## config.mk

```make
export PLATFORM = ihp-sg13g2
export DESIGN_NAME = capture_wr_queue
export DESIGN_NICKNAME = d
export VERILOG_FILES = /design/src/rtl/capture_wr_queue.sv
export SDC_FILE = /design/constraint.sdc
export NUM_CORES = 2
export LEC_CHECK = 0
export BUFFER_PORTS_ARGS = -buffer_cell sg13g2_buf_2
export CAP_MARGIN = 20
export CORE_UTILIZATION = 45
export CTS_CLUSTER_SIZE = 5
export DETAILED_ROUTE_END_ITERATION = 8
export SLEW_MARGIN = 20
export SYNTH_ARGS = -nofsm -noshare
export SYNTH_HDL_FRONTEND = slang
export SYNTH_SLANG_ARGS = --single-unit
```

## constraint.sdc

```tcl
create_clock -name p_clk -period 1.9 [get_ports p_clk]
set_input_delay 0.19 -clock p_clk [delete_from_list [all_inputs] [get_ports p_clk]]
set_output_delay 0.19 -clock p_clk [all_outputs]
set_load 0.05 [all_outputs]
```

## src/rtl/capture_wr_queue.sv

```systemverilog
// capture_wr_queue: FIFO between the capture stage and the DDR write arbiter.
// It counts the words in each frame and pulses frame_ready once every word of the closed frame has left the queue.
module capture_wr_queue #(
    parameter int DEPTH     = 16,
    parameter int DW        = 128,
    parameter int AW        = 25,
    parameter int EXP_WORDS = 38400
) (
    input  logic                   p_clk,
    input  logic                   rst_n,
    input  logic [DW-1:0]          in_data,
    input  logic [AW-1:0]          in_addr,
    input  logic                   in_valid,
    input  logic                   frame_sync,
    input  logic                   buf_sel,
    input  logic                   clr_err,
    output logic [DW-1:0]          wr_data,
    output logic [AW-1:0]          wr_addr,
    output logic                   wr_valid,
    input  logic                   wr_ready,
    output logic [$clog2(DEPTH):0] level,
    output logic                   overflow,
    output logic                   drain_err,
    output logic                   frame_ready,
    output logic                   frame_buf,
    output logic                   frame_ok
);
    localparam int LW = $clog2(DEPTH);
    localparam logic [LW:0] FULL = (LW+1)'(DEPTH);

    typedef enum logic [1:0] {IDLE, RUN, CLOSE} state_t;

    state_t            state_q, state_d;
    logic [DW-1:0]     data_mem [DEPTH];
    logic [AW-1:0]     addr_mem [DEPTH];
    logic [LW-1:0]     wptr_q, rptr_q;
    logic [LW:0]       level_q, pend_q, pend_d;
    logic [16:0]       cur_cnt_q, cur_cnt_d, close_cnt_q, close_cnt_d;
    logic              cur_buf_q, cur_buf_d, close_buf_q, close_buf_d;
    logic              ovf_q, derr_q, push, pop, drop, drain_set;

    assign wr_valid    = level_q != '0;
    assign pop         = wr_valid && wr_ready;
    assign push        = in_valid && state_q != IDLE && (level_q < FULL || pop);
    assign drop        = in_valid && state_q != IDLE && !push;
    assign wr_data     = wr_valid ? data_mem[rptr_q] : '0;
    assign wr_addr     = wr_valid ? addr_mem[rptr_q] : '0;
    assign level       = level_q;
    assign overflow    = ovf_q;
    assign drain_err   = derr_q;
    assign frame_ready = state_q == CLOSE && pend_q == '0;
    assign frame_buf   = frame_ready && close_buf_q;
    assign frame_ok    = frame_ready && close_cnt_q == 17'(EXP_WORDS);

    always_ff @(posedge p_clk) begin
        if (push) begin
            data_mem[wptr_q] <= in_data;
            addr_mem[wptr_q] <= in_addr;
        end
    end

    // A push that coincides with frame_sync counts toward the frame now starting.
    always_comb begin
        state_d     = state_q;
        cur_buf_d   = cur_buf_q;
        close_buf_d = close_buf_q;
        close_cnt_d = close_cnt_q;
        pend_d      = pend_q;
        drain_set   = 1'b0;
        cur_cnt_d   = (push && cur_cnt_q != '1) ? cur_cnt_q + 17'd1 : cur_cnt_q;
        if (state_q == IDLE) begin
            if (frame_sync) begin
                state_d   = RUN;
                cur_buf_d = buf_sel;
                cur_cnt_d = '0;
            end
        end else if (frame_sync) begin
            state_d     = CLOSE;
            close_buf_d = cur_buf_q;
            close_cnt_d = cur_cnt_q;
            pend_d      = level_q - (LW+1)'(pop);
            cur_buf_d   = buf_sel;
            cur_cnt_d   = 17'(push);
            drain_set   = state_q == CLOSE && pend_q != '0;
        end else if (state_q == CLOSE) begin
            pend_d  = pend_q - (LW+1)'(pop && pend_q != '0);
            state_d = pend_q == '0 ? RUN : CLOSE;
        end
    end

    always_ff @(posedge p_clk) begin
        if (!rst_n) begin
            state_q     <= IDLE;
            wptr_q      <= '0;
            rptr_q      <= '0;
            level_q     <= '0;
            pend_q      <= '0;
            cur_cnt_q   <= '0;
            close_cnt_q <= '0;
            cur_buf_q   <= 1'b0;
            close_buf_q <= 1'b0;
            ovf_q       <= 1'b0;
            derr_q      <= 1'b0;
        end else begin
            state_q     <= state_d;
            wptr_q      <= wptr_q + LW'(push);
            rptr_q      <= rptr_q + LW'(pop);
            level_q     <= level_q + (LW+1)'(push) - (LW+1)'(pop);
            pend_q      <= pend_d;
            cur_cnt_q   <= cur_cnt_d;
            close_cnt_q <= close_cnt_d;
            cur_buf_q   <= cur_buf_d;
            close_buf_q <= close_buf_d;
            ovf_q       <= drop || (ovf_q && !clr_err);
            derr_q      <= drain_set || (derr_q && !clr_err);
        end
    end
endmodule

```

==> metrics.txt <==
area grow syn2layout 27.5%; Final Cycle Share 112%; HP Class primary input to flip-flop; fraction of power spent switching nets 19.8%; root buffer cell buf_16; RSZ-0062 raised after global routing true; Worst Tran Pin Value 430 ps; pins over their slew limit 0; crit path max fanout 8; Mapped Cells 7526; Vias 68000; Final Hold Viols 0; FF-to-FF path depth 12; Avg Cell Area, Syn 28.9 µm²; status finished, violations left; Internal Power 140000 µW; r2r setup slk 160 ps; Seq cells post-synth 2506; WL final 413 mm; max-fanout violation count 2; antenna violations before repair 7; final core utilization 57.7%; Clock Power Share 40.1%; port bufs 323; CP endpoint kind primary output; critical path capture point wr_data[15]; chip height 730 µm; Sequential Area 123000 µm²; Tap Count 0; combinational share of power 15.8%; # IOs 324; CTS buffer count 647; row count 183; vias in the first global route 77000; Skew-Pair Late Insertion Delay 500 ps; Net Sw Power 34600 µW; fill cell total of the finished layout 22400; initial DRC count 2248; core footprint 480000 µm²; final clock skew 20.4 ps; final setup margin -224 ps; nets@finish 11900; clock sinks 2506; drt wl/cell 35.2 µm; Power Density 631 nW/µm²; WP data arrival 1930 ps; Critical Path RT 1710 ps; CTS tree built; crit path time final 2120 ps; Routed Antenna Nets 0; CTS clk-pin slew, worst paths 20 ps; RR Endpoint data_mem[5][4]$_DFFE_PP_; ys flop type dfrbpq_1; hpwl dp 301 mm; Setup Crit Path Kind flip-flop to primary output; post-synthesis sequential area ratio 56.5%; Starting Density 45.2%; largest net degree at the start of global routing 17; failing checks fanout limit, setup timing; worst-case clock buffer depth 4; maximum vdd drop 0.0189 V; area of the multi-input gates 79000 µm²; DIE AREA 533000 µm²; worst flop-to-flop path startpoint level[4]$_SDFF_PN0_; first-pass GRT wire length 611 mm; Distinct cells, synth 35; Max Cap Violations 0; H-tree lvl count 7; Rel. slew slack 82.9%; Routability Congestion 0.474; static leakage 15.2 µW; Congestion Overflow GR 0; total track usage 9.68%; Vias/cell 5.79; synthesized cell area 217000 µm²; number of synthesis warnings 1; setup total negative slack -17700 ps; crit path from rptr_q[2]$_SDFF_PN0_; Fmax 0.471 GHz; Pre-antenna DRT Iters 4; die width 730 µm; share of power burned in registers 44.1%; fraction of layout cells with a size suffix above 1 16.5%; hold path startpoint in_data[106]; final setup fails 153; startpoint types flip-flop; # DRC 0
[how the worst min path moves through the flow]
stage                                       endpoint  slack (ps)  cells after the start
after floorplan             close_buf_q$_SDFFE_PN0P_         270                      2
after global placement      close_buf_q$_SDFFE_PN0P_         290                      2
after detailed placement    close_buf_q$_SDFFE_PN0P_         290                      2
after CTS                 data_mem[14][42]$_DFFE_PP_          20                      3
after global routing      data_mem[14][42]$_DFFE_PP_          50                      3
final                     data_mem[6][106]$_DFFE_PP_         260                      3
[cell type report]
| class | count | share of cell area, % |
|---|---|---|
| clock buffers | 658 | 10.8 |
| diodes | 1 | 0.00197 |
| flip-flops and latches | 2506 | 44.3 |
| tie cells | 2506 | 6.57 |
| clock inverters | 1 | 0.00197 |
| multi-input cells | 4105 | 28.5 |
| repair buffers | 1934 | 9.77 |
| inverters | 20 | 0.0400 |
[what timing repair did]
item / CTS / global route
endpoints found under the hold margin: 1464 / 0
endpoints found under the setup margin: 785 / 1819
pin swaps: 31 / 47
hold buffers: 165 / 0
gates cloned: 0 / 0
setup buffers: 36 / 106
gates resized for setup: 517 / 351
[synthesized netlist by cell type, types with 2 or more instances]
cell	count	area [µm²]
mux2_1	2603	47200
dfrbpq_1	2506	123000
mux4_1	613	23400
buf_1	437	3170
nand2_1	195	1420
a21oi_1	193	1750
buf_16	186	8440
o21ai_1	173	1570
nor2b_1	156	1420
buf_2	108	980
buf_8	99	2340
buf_4	64	929
nor2_1	44	319
inv_1	20	109
and2_1	14	127
nand3_1	14	127
nor2_2	13	142
nor3_1	13	118
nor4_1	11	120
xor2_1	10	145
nand4_1	9	98.0
xnor2_1	7	102
and3_1	6	76.2
nand2b_1	6	54.4
or2_1	6	54.4
a22oi_1	4	43.4
a221oi_1	3	43.5
or3_1	3	38.1
a21o_1	2	25.4
nand3b_1	2	25.4
nor4_2	2	43.5
[metrics by stage]
step	hold slack, ps	std cells	area [µm²]	worst slack [ps]	power, µW
after floorplan	271	10000	235000	233	91500
after global placement	285	10800	237000	-188	98700
after detailed placement	290	10800	237000	-193	98900
after CTS	20.8	11600	274000	-552	173000
after global routing	47.3	11700	277000	-588	180000
final	260	11700	277000	-224	175000
[layer usage]
metal / up-vias / routed length [µm] / part of all wire, % / global-route usage, %
Metal5: - / 72 / 0.017 / 0
Metal4: 10 / 2630 / 0.64 / 0.0130
Metal3: 399 / 191000 / 46 / 16.6
Metal2: 31500 / 219000 / 53 / 22.6
Metal1: 36100 / - / - / -
[cell families after synthesis]
group / after synthesis / synth area share [%]
flip-flops: 2506 / 56.5
AO/OA/AOI/OAI: 375 / 1.58
other: 1 / 0.00334
multiplexers: 3216 / 32.5
XOR/XNOR: 17 / 0.114
AND/OR/NAND/NOR: 497 / 1.94
buffers and inverters: 914 / 7.35
[flip-flops by register name, indices dropped and copies added (netlist names)]
signal and count:
data_mem 2048, addr_mem 400, close_cnt_q 17, cur_cnt_q 17, level 5, pend_q 5, rptr_q 4, wptr_q 4
state_q 2, close_buf_q 1, cur_buf_q 1, drain_err 1, overflow 1
[cell usage in the layout, fill, tap and decap left out, types with 14 or more instances in the layout]
| cell | count |
|---|---|
| mux4_1 | 613 |
| nor2_1 | 43 |
| nand3_1 | 14 |
| mux2_1 | 2600 |
| nor2b_1 | 148 |
| tiehi | 2506 |
| a21oi_1 | 187 |
| buf_8 | 303 |
| nand2_1 | 83 |
| o21ai_1 | 173 |
| nand2_2 | 113 |
| buf_1 | 658 |
| dlygate4sd3_1 | 165 |
| nor2_2 | 14 |
| dfrbpq_1 | 2496 |
| inv_1 | 20 |
| buf_16 | 756 |
| buf_2 | 429 |
| buf_4 | 281 |
[critical path: stages, from the launching register on]
cell      delay, ps
dfrbpq_2        210
buf_8           130
buf_16          100
buf_2           200
mux4_1          200
nor2b_1         100
a21oi_1          50
o21ai_1         250
buf_4           210
[power by group through the flow]
stage / registers (µW) / clock network, µW / logic (µW)
after floorplan: 77200 / 0 / 14400
after global placement: 77400 / 0 / 21300
after detailed placement: 77600 / 0 / 21300
after CTS: 77100 / 70500 / 25400
after global routing: 77300 / 72800 / 29500
final: 77100 / 70200 / 27600
Power figures use the tool's default switching activity.
